**config.mk**
```make
export PLATFORM = asap7
export DESIGN_NAME = dec_onehot_seq
export DESIGN_NICKNAME = d
export VERILOG_FILES = /design/src/rtl/dec_onehot_seq.sv
export SDC_FILE = /design/constraint.sdc
export NUM_CORES = 1
export LEC_CHECK = 0
export ABC_AREA = 1
export BUFFER_PORTS_ARGS = -buffer_cell BUFx2_ASAP7_75t_R
export CORE_UTILIZATION = 25
export CORNER = WC
export CTS_CLUSTER_DIAMETER = 5
export CTS_CLUSTER_SIZE = 25
export DETAILED_ROUTE_END_ITERATION = 10
export GPL_TIMING_DRIVEN = 0
export PLACE_DENSITY = 0.46
export SLEW_MARGIN = 25
export SYNTH_ARGS = -nofsm -noshare
export SYNTH_HDL_FRONTEND = slang
export SYNTH_SLANG_ARGS = --single-unit
export TNS_END_PERCENT = 30
```
**constraint.sdc**
```tcl
# times in ps, capacitances in fF
create_clock -name clk -period 470 [get_ports clk]
set_input_delay 47 -clock clk [delete_from_list [all_inputs] [get_ports clk]]
set_output_delay 47 -clock clk [all_outputs]
set_load 2 [all_outputs]
```
**src/rtl/dec_onehot_seq.sv**
```systemverilog
// dec_onehot_seq
//   Registered one-hot decoder with two modes of operation.
//   Direct mode: a handshaked request selects one output, which stays asserted
//   for HOLD_CYC cycles. A new request may be taken on the final hold cycle,
//   so back-to-back requests produce no zero gap on d_out.
//   Scan mode: the block sweeps through outputs 0..OUT_N-1 on its own. Each
//   index is held for DWELL cycles, and scan_wrap pulses when the sweep wraps
//   back to index 0.
//   All outputs except in_ready come from flops, so d_out is glitch-free.
//
// Ports
//   clk        rising-edge clock
//   rst_n      asynchronous active-low reset
//   en         block enable; when low, the block is forced back to idle
//   mode       0 = direct, 1 = scan
//   in_valid   direct-mode request
//   in_sel     requested output index
//   in_ready   combinational; a request is accepted when in_valid & in_ready
//   d_out      registered one-hot output, or all-zero
//   out_valid  registered, equal to |d_out
//   err        one-cycle pulse after an accepted in_sel >= OUT_N
//   scan_wrap  one-cycle pulse in the first cycle of index 0 after a wrap
module dec_onehot_seq #(
  parameter int SEL_W    = 4,
  parameter int OUT_N    = 16,
  parameter int HOLD_CYC = 1,
  parameter int DWELL    = 1
) (
  input  logic             clk,
  input  logic             rst_n,
  input  logic             en,
  input  logic             mode,
  input  logic             in_valid,
  input  logic [SEL_W-1:0] in_sel,
  output logic             in_ready,
  output logic [OUT_N-1:0] d_out,
  output logic             out_valid,
  output logic             err,
  output logic             scan_wrap
);

  // A single down-counter serves both the hold time and the scan dwell,
  // so it is sized for the larger of the two.
  localparam int CNT_MAX = (HOLD_CYC > DWELL) ? HOLD_CYC : DWELL;
  localparam int CNT_W   = $clog2(CNT_MAX + 1);

  localparam logic [CNT_W-1:0] HOLD_LD  = CNT_W'(HOLD_CYC);
  localparam logic [CNT_W-1:0] DWELL_LD = CNT_W'(DWELL);
  localparam logic [SEL_W-1:0] LAST_IDX = SEL_W'(OUT_N - 1);
  localparam logic [SEL_W:0]   OUT_N_W  = (SEL_W + 1)'(OUT_N);
  localparam logic [OUT_N-1:0] ONE      = OUT_N'(1);

  typedef enum logic [1:0] {
    IDLE = 2'd0,
    HOLD = 2'd1,
    SCAN = 2'd2
  } state_t;

  state_t           state, state_nx;
  logic [CNT_W-1:0] cnt, cnt_nx;
  logic [SEL_W-1:0] idx, idx_nx;
  logic [OUT_N-1:0] d_nx;
  logic             err_nx;
  logic             wrap_nx;
  logic             cnt_last;
  logic             accept;
  logic             sel_ok;

  // The counter is loaded with the full count, so a value of 1 marks the
  // final cycle of a hold or dwell period.
  assign cnt_last = (cnt == CNT_W'(1));

  // A new request may be taken while idle, or on the last hold cycle so
  // that back-to-back requests chain without a gap.
  assign in_ready = en & ~mode & ((state == IDLE) | ((state == HOLD) & cnt_last));
  assign accept   = in_valid & in_ready;

  // Compare with one extra bit so the check stays correct when
  // OUT_N == 2**SEL_W.
  assign sel_ok   = ({1'b0, in_sel} < OUT_N_W);

  // Next-state and next-output logic.
  // If a scan request and a direct request arrive together, scan has
  // priority; in practice they cannot collide, because in_ready requires
  // mode == 0.
  always_comb begin
    state_nx = state;
    cnt_nx   = cnt;
    idx_nx   = idx;
    d_nx     = d_out;
    err_nx   = 1'b0;
    wrap_nx  = 1'b0;

    case (state)
      IDLE: begin
        d_nx = '0;
        if (en & mode) begin
          state_nx = SCAN;
          idx_nx   = '0;
          cnt_nx   = DWELL_LD;
          d_nx     = ONE;
        end else if (accept) begin
          if (sel_ok) begin
            state_nx = HOLD;
            cnt_nx   = HOLD_LD;
            d_nx     = ONE << in_sel;
          end else begin
            err_nx = 1'b1;
          end
        end
      end

      // A mode change to scan is not acted on here. It takes effect from
      // IDLE once the hold has run to completion.
      HOLD: begin
        if (!en) begin
          state_nx = IDLE;
          cnt_nx   = '0;
          d_nx     = '0;
        end else if (cnt_last) begin
          if (accept && sel_ok) begin
            cnt_nx = HOLD_LD;
            d_nx   = ONE << in_sel;
          end else begin
            state_nx = IDLE;
            cnt_nx   = '0;
            d_nx     = '0;
            err_nx   = accept;
          end
        end else begin
          cnt_nx = cnt - CNT_W'(1);
        end
      end

      SCAN: begin
        if (!en || !mode) begin
          state_nx = IDLE;
          cnt_nx   = '0;
          idx_nx   = '0;
          d_nx     = '0;
        end else if (cnt_last) begin
          cnt_nx = DWELL_LD;
          if (idx == LAST_IDX) begin
            idx_nx  = '0;
            wrap_nx = 1'b1;
          end else begin
            idx_nx = idx + SEL_W'(1);
          end
          d_nx = ONE << idx_nx;
        end else begin
          cnt_nx = cnt - CNT_W'(1);
        end
      end

      default: begin
        state_nx = IDLE;
        cnt_nx   = '0;
        idx_nx   = '0;
        d_nx     = '0;
      end
    endcase
  end

  // State and output registers.
  // out_valid is registered from the next value of d_out, so it always
  // matches |d_out in the same cycle.
  always_ff @(posedge clk or negedge rst_n) begin
    if (!rst_n) begin
      state     <= IDLE;
      cnt       <= '0;
      idx       <= '0;
      d_out     <= '0;
      out_valid <= 1'b0;
      err       <= 1'b0;
      scan_wrap <= 1'b0;
    end else begin
      state     <= state_nx;
      cnt       <= cnt_nx;
      idx       <= idx_nx;
      d_out     <= d_nx;
      out_valid <= |d_nx;
      err       <= err_nx;
      scan_wrap <= wrap_nx;
    end
  end

endmodule

```
==> flow_summary.toml, run 1 <==
[sta]
tightest_slew_ps = 173
fin_worst_skew_ps = 5.98
period_minus_slack_ps = 489
setup-violations-final = 1
final_min_period_over_clock_period_pct = 104
slew_viol_final = 0
rsz0062_at_grt = "yes"
max_freq_mhz = 2040
slew_headroom_pct = 45.9
setup_ws_ps = -19.5
hold_violations = 0

[logic_synthesis]
synth_simple_gate_area_share_pct = 36.9
synthDominantAreaCellType = "DFFASRHQNx1_ASAP7_75t_R"
async_sr_flop_fraction_pct = 100
synth.cells.most_frequent = "48 x INVx1_ASAP7_75t_R, 46 x NOR2x1_ASAP7_75t_R, 36 x AOI21x1_ASAP7_75t_R, 25 x DFFASRHQNx1_ASAP7_75t_R, 25 x NAND2x1_ASAP7_75t_R"
synthMostInstantiatedCell = "INVx1_ASAP7_75t_R"
synth.top_cells.by_area = "DFFASRHQNx1_ASAP7_75t_R 28%, AOI21x1_ASAP7_75t_R 12%, NOR2x1_ASAP7_75t_R 12%"
avgSynthCellArea_um2 = 0.117
syn_inst = 289
synth-adder-area-share_pct = 0
synth_sequential_area_ratio_pct = 28.1
synth_comb_area_leader = "simple AND/OR/NAND/NOR gates"
synthXorXnorAreaFrac_pct = 0.475
synth_seq_cells = 25
synth_area_um2 = 33.7
synthesis_warnings = 1
compound_gate_portion_of_the_synthesized_area_pct = 22.7
synth.distinct_cells = 30
synth_largest_type_area_fraction_pct = 28.1
postSynth.topFlopCell = "DFFASRHQNx1_ASAP7_75t_R"

[floorplanning]
initial_utilization_pct = 25.7
row_count = 42
die_w_um = 13.6
io-pin-count = 29
die-height_um = 13.6
die_area_um2 = 185
placeableCoreArea_um2 = 131

[drt]
antenna_viol_nets_final = 0
route.detailed.wl_per_inst_um = 1.81
route.detailed.vias_per_inst = 5.91
remaining_drc_errors = 0
detail_route.wirelength_um = 802
num_vias = 2613
detailedRoute.firstPassIterationCount = 4
drt_iter0_markers = 48

[setup_path]
cp-start-kind = "flip-flop"
worst-path-stages = 12
crit_start = "cnt$_DFFE_PN0P_"
timing.critical_path.slowest_stage_cell = "DFFASRHQNx1_ASAP7_75t_R"
worst-endpoint-required_ps = 524
r2r.worst_path.cells = 12
critical_path.max_fanout = 7
path_buf_inv = 2
setup_slack_of_the_worst_register_to_register_path_ps = -19
critical_path.reg2reg.endpoint = "out_valid$_DFF_PN0_"
crit_path_frequent_cell = "NOR2x1_ASAP7_75t_R"
cp-end-kind = "flip-flop"
cp_cell_sequence = "BUFx12, INVx11, OAI21x1, NOR3x2, NAND2x2, NOR2x1, AOI21x1, OAI21x1, NOR2x1, NAND2x1, NOR2x1, NAND2x2"
worstSetupPathType = "reg -> reg"
reg2reg_from = "cnt$_DFFE_PN0P_"
worstSetupEndpoint = "out_valid$_DFF_PN0_"
critPathTopFamily = "simple AND/OR/NAND/NOR gates"
cpPeakStageDelay_ps = 100
critPathArrivalTime_ps = 544

[pwr]
power-per-cell-area_nw_per_um2 = 4380
ir_drop_mv = 1.30
static-leakage-power_nw = 443

[global_route]
grt_pass1_wl_um = 1270
grt_overflow = 0
largest_net_degree_at_the_start_of_global_routing = 26
grtUsageTotal_pct = 5.57
first_global_vias = 2452

[placed_design]
gp_congestion = 0.533
hpwlAfterDp_um = 625
numPortBuffers = 26
dp_worst_setup_slack_ps = -30.2

[run_status]
violations = "negative setup slack"
run_status = "finished, violations left"

[layout]
num_antenna_cells = 0
layout-drive-gt1-share_pct = 23.2
areaGrowthSynthToFinish_pct = 21.0
design.final.nets = 368
utilization_pct = 31.1

[job]
maxCapViolCount = 0

[clock_network]
worstSkewPairLatency_ps = 81
htreeDepth = 1
cts_made_buffers = 3
clk_path_buf_depth = 2
tritoncts_num_sinks = 25
worst_setup_hold_path_clk_slew_ps = 46
root_buffer = "BUFx4_ASAP7_75t_R"
tritoncts_clock_tree = "done"

[worst_hold_path]
min_path_type = "in -> async"
kinds of logic after synthesis:
group                  after synthesis
AND/OR/NAND/NOR                    128
XOR/XNOR                             1
AO/OA/AOI/OAI                       67
flip-flops                          25
buffers and inverters               66
other                                2
per-layer routing:
layer / up-vias / GRT usage (%) / wire length, um
M1: 1040 / - / -
M2: 1454 / 14.0 / 360
M3: 96 / 10.9 / 384
M4: 23 / 1.09 / 39
M5: 0 / 1.03 / 18
M6: 0 / 0 / 0
M7: - / 0 / 0
registers in the layout (all words and copies together) (netlist names):
| name | count |
|---|---|
| out_valid | 1 |
| state | 2 |
| d_out | 16 |
| idx | 4 |
| scan_wrap | 1 |
| cnt | 1 |
worst min path at each step:
stage	to	slack, ps	start	cells after the start
2_1_floorplan	cnt$_DFFE_PN0P_	19	rst_n	0
5_1_grt	state[1]$_DFFE_PN0P_	15	en	3
6_report	idx[1]$_DFFE_PN0P_	11	rst_n	2
3_3_place_gp	idx[1]$_DFFE_PN0P_	89	rst_n	1
4_1_cts	idx[2]$_DFFE_PN0P_	16	rst_n	2
3_5_place_dp	idx[2]$_DFFE_PN0P_	89	rst_n	1
cells in the final DEF, fill, tap and decap left out, types with 2 or more instances in the layout:
master	count
INVx1_ASAP7_75t_R	48
AO21x1_ASAP7_75t_R	6
BUFx4_ASAP7_75t_R	3
BUFx2_ASAP7_75t_R	47
BUFx6f_ASAP7_75t_R	2
OAI21x1_ASAP7_75t_R	19
NAND2x2_ASAP7_75t_R	4
OA21x2_ASAP7_75t_R	4
TIEHIx1_ASAP7_75t_R	25
AOI21x1_ASAP7_75t_R	36
NOR3x1_ASAP7_75t_R	2
NOR2x1_ASAP7_75t_R	43
OR3x1_ASAP7_75t_R	7
INVx2_ASAP7_75t_R	2
BUFx3_ASAP7_75t_R	6
AND2x2_ASAP7_75t_R	6
NAND2x1_ASAP7_75t_R	25
NOR2x2_ASAP7_75t_R	3
AND3x1_ASAP7_75t_R	15
DFFASRHQNx1_ASAP7_75t_R	25
OR4x1_ASAP7_75t_R	4
NAND3x1_ASAP7_75t_R	6
AND4x1_ASAP7_75t_R	11
repair_timing:
action	in CTS	in global routing
setup buffers	9	5
hold buffers	1	0
endpoints found under the setup margin	1	1
resized for setup	2	4
cloned	0	0
pin swaps	6	11
endpoints found under the hold margin	25	0
cell type report:
type                       instances  area (um2)
tap                               84        2.45
clock buffer                       4       0.379
timing repair buffer              41        3.02
sequential                        25        9.48
inverter                          51        2.41
buffer                            15        1.50
multi-input combinational        196        20.4
tie                               26        1.14
fill                             679        90.2
metrics by stage:
stage / power [mW] / cells / instance area (um2) / setup TNS [ps] / hold slack (ps)
after floorplan: 0.126 / 313 / 34.8 / 0 / 18.8
after global routing: 0.188 / 442 / 40.8 / -39.9 / 14.9
after detailed placement: 0.144 / 423 / 39.1 / -30.2 / 89.4
final: 0.179 / 442 / 40.8 / -19.5 / 10.9
after CTS: 0.177 / 437 / 40.3 / -15.2 / 16.0
after global placement: 0.144 / 423 / 39.1 / -28.7 / 88.7
worst reg2reg max path, stage by stage (launching register included):
cell,delay (ps)
DFFASRHQNx1_ASAP7_75t_R,100
BUFx12_ASAP7_75t_R,50
INVx11_ASAP7_75t_R,14
OAI21x1_ASAP7_75t_R,25
NOR3x2_ASAP7_75t_R,44
NAND2x2_ASAP7_75t_R,47
NOR2x1_ASAP7_75t_R,39
AOI21x1_ASAP7_75t_R,22
OAI21x1_ASAP7_75t_R,27
NOR2x1_ASAP7_75t_R,26
NAND2x1_ASAP7_75t_R,22
NOR2x1_ASAP7_75t_R,27
NAND2x2_ASAP7_75t_R,21
where the power goes:
part | leakage [nW] | total (mW) | switching [mW] | internal [mW]
Combinational | 391 | 0.112 | 0.0735 | 0.0384
Sequential | 46.9 | 0.0395 | 0.00286 | 0.0366
Clock | 5.89 | 0.0271 | 0.0164 | 0.0107
(Power assumes the default switching activity.)
==> run 2: changes to the inputs <==
--- a/config.mk
+++ b/config.mk
@@ -7,13 +7,14 @@
 export LEC_CHECK = 0
 export ABC_AREA = 1
 export BUFFER_PORTS_ARGS = -buffer_cell BUFx2_ASAP7_75t_R
-export CORE_UTILIZATION = 25
+export CAP_MARGIN = 20
+export CORE_UTILIZATION = 59
 export CORNER = WC
 export CTS_CLUSTER_DIAMETER = 5
 export CTS_CLUSTER_SIZE = 25
 export DETAILED_ROUTE_END_ITERATION = 10
 export GPL_TIMING_DRIVEN = 0
-export PLACE_DENSITY = 0.46
+export PLACE_DENSITY = 0.85
 export SLEW_MARGIN = 25
 export SYNTH_ARGS = -nofsm -noshare
 export SYNTH_HDL_FRONTEND = slang
==> flow_summary.toml, run 2 (synthesized netlist as in run 1, its figures left out) <==
[sta]
fin_worst_skew_ps = 6.40
period_minus_slack_ps = 482
rsz0062_at_grt = "yes"
slew_viol_final = 0
hold_violations = 0
hold_slack_ps = 11.2
setup_ws_ps = -12.1
max_freq_mhz = 2070
slew_headroom_pct = 45.6
tightest_slew_ps = 174
setup-violations-final = 1
final_min_period_over_clock_period_pct = 103

[setup_path]
cp-start-kind = "flip-flop"
worstSetupPathType = "reg -> reg"
critical_path.max_fanout = 8
critPathArrivalTime_ps = 533
worst-endpoint-required_ps = 521
cp-end-kind = "flip-flop"
r2r.worst_path.cells = 12

[placed_design]
gp_congestion = 0.545
hpwlAfterDp_um = 545
numPortBuffers = 26
post-place-cells = 393
detailed_place.area_um2 = 38.3

[layout]
layout.cells.non_filler = 408
nFillCells = 310
layout-drive-gt1-share_pct = 21.8
layout.cells.most_common = "INVx1_ASAP7_75t_R"
flip_flop_count_of_the_largest_register_after_layout = 16
final_design_area_no_fill_um2 = 39.4
regMostFlops = "d_out"
areaGrowthSynthToFinish_pct = 16.9
design.final.nets = 364
num_antenna_cells = 0
most-common-layout-cells = "48 x INVx1_ASAP7_75t_R, 47 x BUFx2_ASAP7_75t_R, 45 x NOR2x1_ASAP7_75t_R, 36 x AOI21x1_ASAP7_75t_R"
reg_top3 = "d_out: 16 flops, idx: 4 flops, state: 2 flops"

[drt]
detail_route.wirelength_um = 688
route.detailed.wl_per_inst_um = 1.69
detailedRoute.firstPassIterationCount = 3
drt_iter0_markers = 46
route.detailed.vias_per_inst = 6.42
antenna_viol_nets_final = 0
remaining_drc_errors = 0
num_vias = 2619

[global_route]
largest_net_degree_at_the_start_of_global_routing = 26
grtUsageTotal_pct = 10.0
grt_pass1_wl_um = 1160
first_global_vias = 2457
grt_overflow = 0

[floorplanning]
initial_utilization_pct = 61.7
die_w_um = 9.56
io-pin-count = 29
die_area_um2 = 91.4
placeableCoreArea_um2 = 54.7
row_count = 27
die-height_um = 9.56

[job]
maxCapViolCount = 0

[clock_network]
cts_made_buffers = 3
root_buffer = "BUFx2_ASAP7_75t_R"
clk_path_buf_depth = 2
tritoncts_clock_tree = "done"
tritoncts_num_sinks = 25
htreeDepth = 1
worst_setup_hold_path_clk_slew_ps = 66
worstSkewPairLatency_ps = 74

[run_status]
violations = "negative setup slack"
run_status = "finished, violations left"

[pwr]
ir_drop_mv = 1.44
power-per-cell-area_nw_per_um2 = 4340
static-leakage-power_nw = 431

[worst_hold_path]
min_path_type = "in -> async"
## run 2: worst max-delay path, cell delays in order (launching register included)
cell,delay [ps]
DFFASRHQNx1_ASAP7_75t_R,108
BUFx12_ASAP7_75t_R,51
INVx11_ASAP7_75t_R,13
OAI21x1_ASAP7_75t_R,25
NOR3x2_ASAP7_75t_R,44
NAND2x2_ASAP7_75t_R,37
NOR2x1_ASAP7_75t_R,32
AOI21x1_ASAP7_75t_R,19
OAI21x1_ASAP7_75t_R,27
NOR2x1_ASAP7_75t_R,24
NAND2x1_ASAP7_75t_R,21
NOR2x1_ASAP7_75t_R,31
NAND2x2_ASAP7_75t_R,22
## run 2: worst paths after layout
path                                     from                   end  slack (ps)
max                           cnt$_DFFE_PN0P_   out_valid$_DFF_PN0_         -12
min                                     rst_n    d_out[3]$_DFF_PN0_          11
max reg2reg                   cnt$_DFFE_PN0P_   out_valid$_DFF_PN0_         -12
min reg2reg                d_out[8]$_DFF_PN0_    d_out[8]$_DFF_PN0_         123
max in group asynchronous               rst_n   d_out[12]$_DFF_PN0_         414
min in group clk                           en  state[1]$_DFFE_PN0P_          19
## run 2: cell type report
cell class                 instances  area [um2]  area share, %
tap                               54        1.57           3.99
multi-input combinational        196        20.3           51.6
inverter                          51        2.41           6.10
timing repair buffer              37        2.71           6.88
tie                               26        1.14           2.88
clock buffer                       4       0.292          0.740
buffer                            15        1.50           3.81
sequential                        25        9.48           24.0
## run 2: layer usage
metal | wire, um | vias up | track usage [%]
M7 | 0 | - | 0
M6 | 0 | 0 | 0
M5 | 12 | 0 | 1.54
M4 | 74 | 18 | 1.75
M3 | 364 | 185 | 21.4
M2 | 236 | 1384 | 23.6
M1 | - | 1032 | -
## run 2: timing repair
item,in CTS,in global routing
hold buffers,1,0
setup buffers,10,0
gates cloned,0,0
pin swaps,10,1
resized for setup,4,0
hold endpoints to repair,25,0
setup endpoints to repair,1,1
## run 2: metrics by stage
step | total power, mW | setup slack [ps] | util [%] | setup TNS (ps)
after detailed placement | 0.142 | -20.4 | 69.9 | -20.4
final | 0.171 | -12.1 | 72.0 | -12.1
after CTS | 0.171 | -10.4 | 72.0 | -10.4
after global routing | 0.178 | -34.2 | 72.0 | -34.2
after floorplan | 0.126 | 18.5 | - | 0
after global placement | 0.141 | -14.5 | 69.9 | -14.5
## run 2: power breakdown
| part | internal (mW) | switching [mW] | total [mW] | leakage [nW] |
|---|---|---|---|---|
| Sequential | 0.0365 | 0.00285 | 0.0394 | 46.9 |
| Clock | 0.00678 | 0.0149 | 0.0217 | 3.77 |
| Combinational | 0.0370 | 0.0727 | 0.110 | 381 |
==> run 3: changes to the inputs <==
--- a/config.mk
+++ b/config.mk
@@ -15,6 +15,7 @@
 export DETAILED_ROUTE_END_ITERATION = 10
 export GPL_TIMING_DRIVEN = 0
 export PLACE_DENSITY = 0.85
+export SKIP_LAST_GASP = 1
 export SLEW_MARGIN = 25
 export SYNTH_ARGS = -nofsm -noshare
 export SYNTH_HDL_FRONTEND = slang
==> constraint.sdc (replaced) <==
# times in ps, capacitances in fF
create_clock -name clk -period 470 [get_ports clk]
set_input_delay 70.5 -clock clk [delete_from_list [all_inputs] [get_ports clk]]
set_output_delay 70.5 -clock clk [all_outputs]
set_load 2 [all_outputs]
==> flow_summary.toml, run 3 (synthesized netlist as in run 1, its figures left out) <==
[run_status]
violations = "negative setup slack"
run_status = "finished, violations left"

[drt]
num_vias = 2618
drt_iter0_markers = 49
remaining_drc_errors = 0
route.detailed.wl_per_inst_um = 1.69
detailedRoute.firstPassIterationCount = 4
antenna_viol_nets_final = 0
route.detailed.vias_per_inst = 6.43
detail_route.wirelength_um = 686

[global_route]
global_route_m4_utilization_pct = 1.75
gr_util_m2_pct = 23.5
first_global_vias = 2458
grt_pass1_wl_um = 1160
grt_overflow = 0
grtUsageTotal_pct = 10.0
gr-max-usage-layer = "M2"
largest_net_degree_at_the_start_of_global_routing = 26
groute.layer.m3.usage_pct = 21.3

[worst_hold_path]
min_path_type = "in -> async"

[setup_path]
crit_path_frequent_cell = "NOR2x1_ASAP7_75t_R"
timing.critical_path.slowest_stage_cell = "DFFASRHQNx1_ASAP7_75t_R"
cp-start-kind = "flip-flop"
path_buf_inv = 2
critPathArrivalTime_ps = 533
cp_cell_sequence = "BUFx12, INVx11, OAI21x1, NOR3x2, NAND2x2, NOR2x1, AOI21x1, OAI21x1, NOR2x1, NAND2x1, NOR2x1, NAND2x2"
cp-end-kind = "flip-flop"
critical_path.max_fanout = 8
critPathTopFamily = "simple AND/OR/NAND/NOR gates"
worst-endpoint-required_ps = 521
cpPeakStageDelay_ps = 108
worstSetupPathType = "reg -> reg"

[pwr]
power_report.internal_total_mw = 0.0802
switching_power_mw = 0.0904
fraction_of_power_consumed_by_the_clock_network_pct = 12.7
pwr-share-comb_pct = 64.2
power-per-cell-area_nw_per_um2 = 4350
static-leakage-power_nw = 430
seq_power_share_pct = 23.1
switching_share_pct = 52.9
ir_drop_mv = 1.44

[layout]
areaGrowthSynthToFinish_pct = 16.6
multi_input_area_um2 = 20.3
most-common-layout-cells = "48 x INVx1_ASAP7_75t_R, 46 x BUFx2_ASAP7_75t_R, 45 x NOR2x1_ASAP7_75t_R, 36 x AOI21x1_ASAP7_75t_R"
layout-drive-gt1-share_pct = 21.5
utilization_pct = 71.9
regMostFlops = "d_out"
design.final.nets = 363
final_design_area_no_fill_um2 = 39.4
reg_top3 = "d_out: 16 flops, idx: 4 flops, state: 2 flops"
flip_flop_count_of_the_largest_register_after_layout = 16
layout.cells.most_common = "INVx1_ASAP7_75t_R"
seqCellArea_um2 = 9.48
nFillCells = 311
num_antenna_cells = 0

[placed_design]
hpwlAfterDp_um = 545
detailed_place.area_um2 = 38.3
numPortBuffers = 26
dp_worst_setup_slack_ps = -20.4
gp_congestion = 0.545

[sta]
max_freq_mhz = 2070
final.setup.tns_ps = -11.9
final_min_period_over_clock_period_pct = 103
period_minus_slack_ps = 482
setup_ws_ps = -11.9
slew_viol_final = 0
setup-violations-final = 1
tightest_slew_ps = 173
fin_worst_skew_ps = 6.59
slew_headroom_pct = 45.8
hold_violations = 0
rsz0062_at_grt = "yes"

[clock_network]
worstSkewPairLatency_ps = 74
tritoncts_clock_tree = "done"
clk_path_buf_depth = 2
cts_made_buffers = 3
worst_setup_hold_path_clk_slew_ps = 67
htreeDepth = 1
tritoncts_num_sinks = 25
post_cts_hold_buffer_count = 0
root_buffer = "BUFx2_ASAP7_75t_R"

[job]
maxCapViolCount = 0

[floorplanning]
die_w_um = 9.56
initial_utilization_pct = 61.7
placeableCoreArea_um2 = 54.7
row_count = 27
io-pin-count = 29
die_area_um2 = 91.4
die-height_um = 9.56
## run 3: power by group through the flow
stage	registers [mW]	clock network (mW)	logic [mW]
3_3_place_gp	0.0413	0	0.100
4_1_cts	0.0394	0.0224	0.109
3_5_place_dp	0.0415	0	0.101
5_1_grt	0.0398	0.0234	0.114
2_1_floorplan	0.0410	0	0.0849
6_report	0.0394	0.0217	0.110
## run 3: worst paths after layout
check,start,end,slack (ps),depth (start not counted)
setup / recovery,cnt$_DFFE_PN0P_,out_valid$_DFF_PN0_,-12,12
hold / removal,rst_n,d_out[3]$_DFF_PN0_,13,1
setup reg to reg,cnt$_DFFE_PN0P_,out_valid$_DFF_PN0_,-12,12
hold reg to reg,d_out[8]$_DFF_PN0_,d_out[8]$_DFF_PN0_,123,3
max in group asynchronous,rst_n,d_out[12]$_DFF_PN0_,413,1
min in group clk,en,state[1]$_DFFE_PN0P_,42,3
## run 3: layer usage
layer / routed length [um] / share of wire (%)
M2: 237 / 35
M3: 363 / 53
M4: 71 / 10
M5: 14 / 2.0
M6: 0 / 0
M7: 0 / 0
## run 3: layout make-up
cell class,instances,area share (%)
inverters,51,6.11
tie cells,26,2.89
repair buffers,36,6.71
well taps,54,4.00
multi-input cells,196,51.6
clock buffers,4,0.741
plain buffers,15,3.82
flip-flops and latches,25,24.1
## run 3: metrics by stage
| stage | power, mW | instances | hold slack, ps |
|---|---|---|---|
| final | 0.171 | 407 | 12.6 |
| after global routing | 0.178 | 407 | 14.3 |
| after CTS | 0.171 | 407 | 13.4 |
| after detailed placement | 0.142 | 393 | 110 |
| after global placement | 0.141 | 393 | 108 |
| after floorplan | 0.126 | 313 | 42.3 |
## run 3: timing repair
| action | in CTS | in global routing |
|---|---|---|
| setup buffers | 10 | 0 |
| endpoints found under the setup margin | 1 | 1 |
| pin swaps | 10 | 1 |
| hold endpoints to repair | 0 | 0 |
| resized for setup | 4 | 0 |
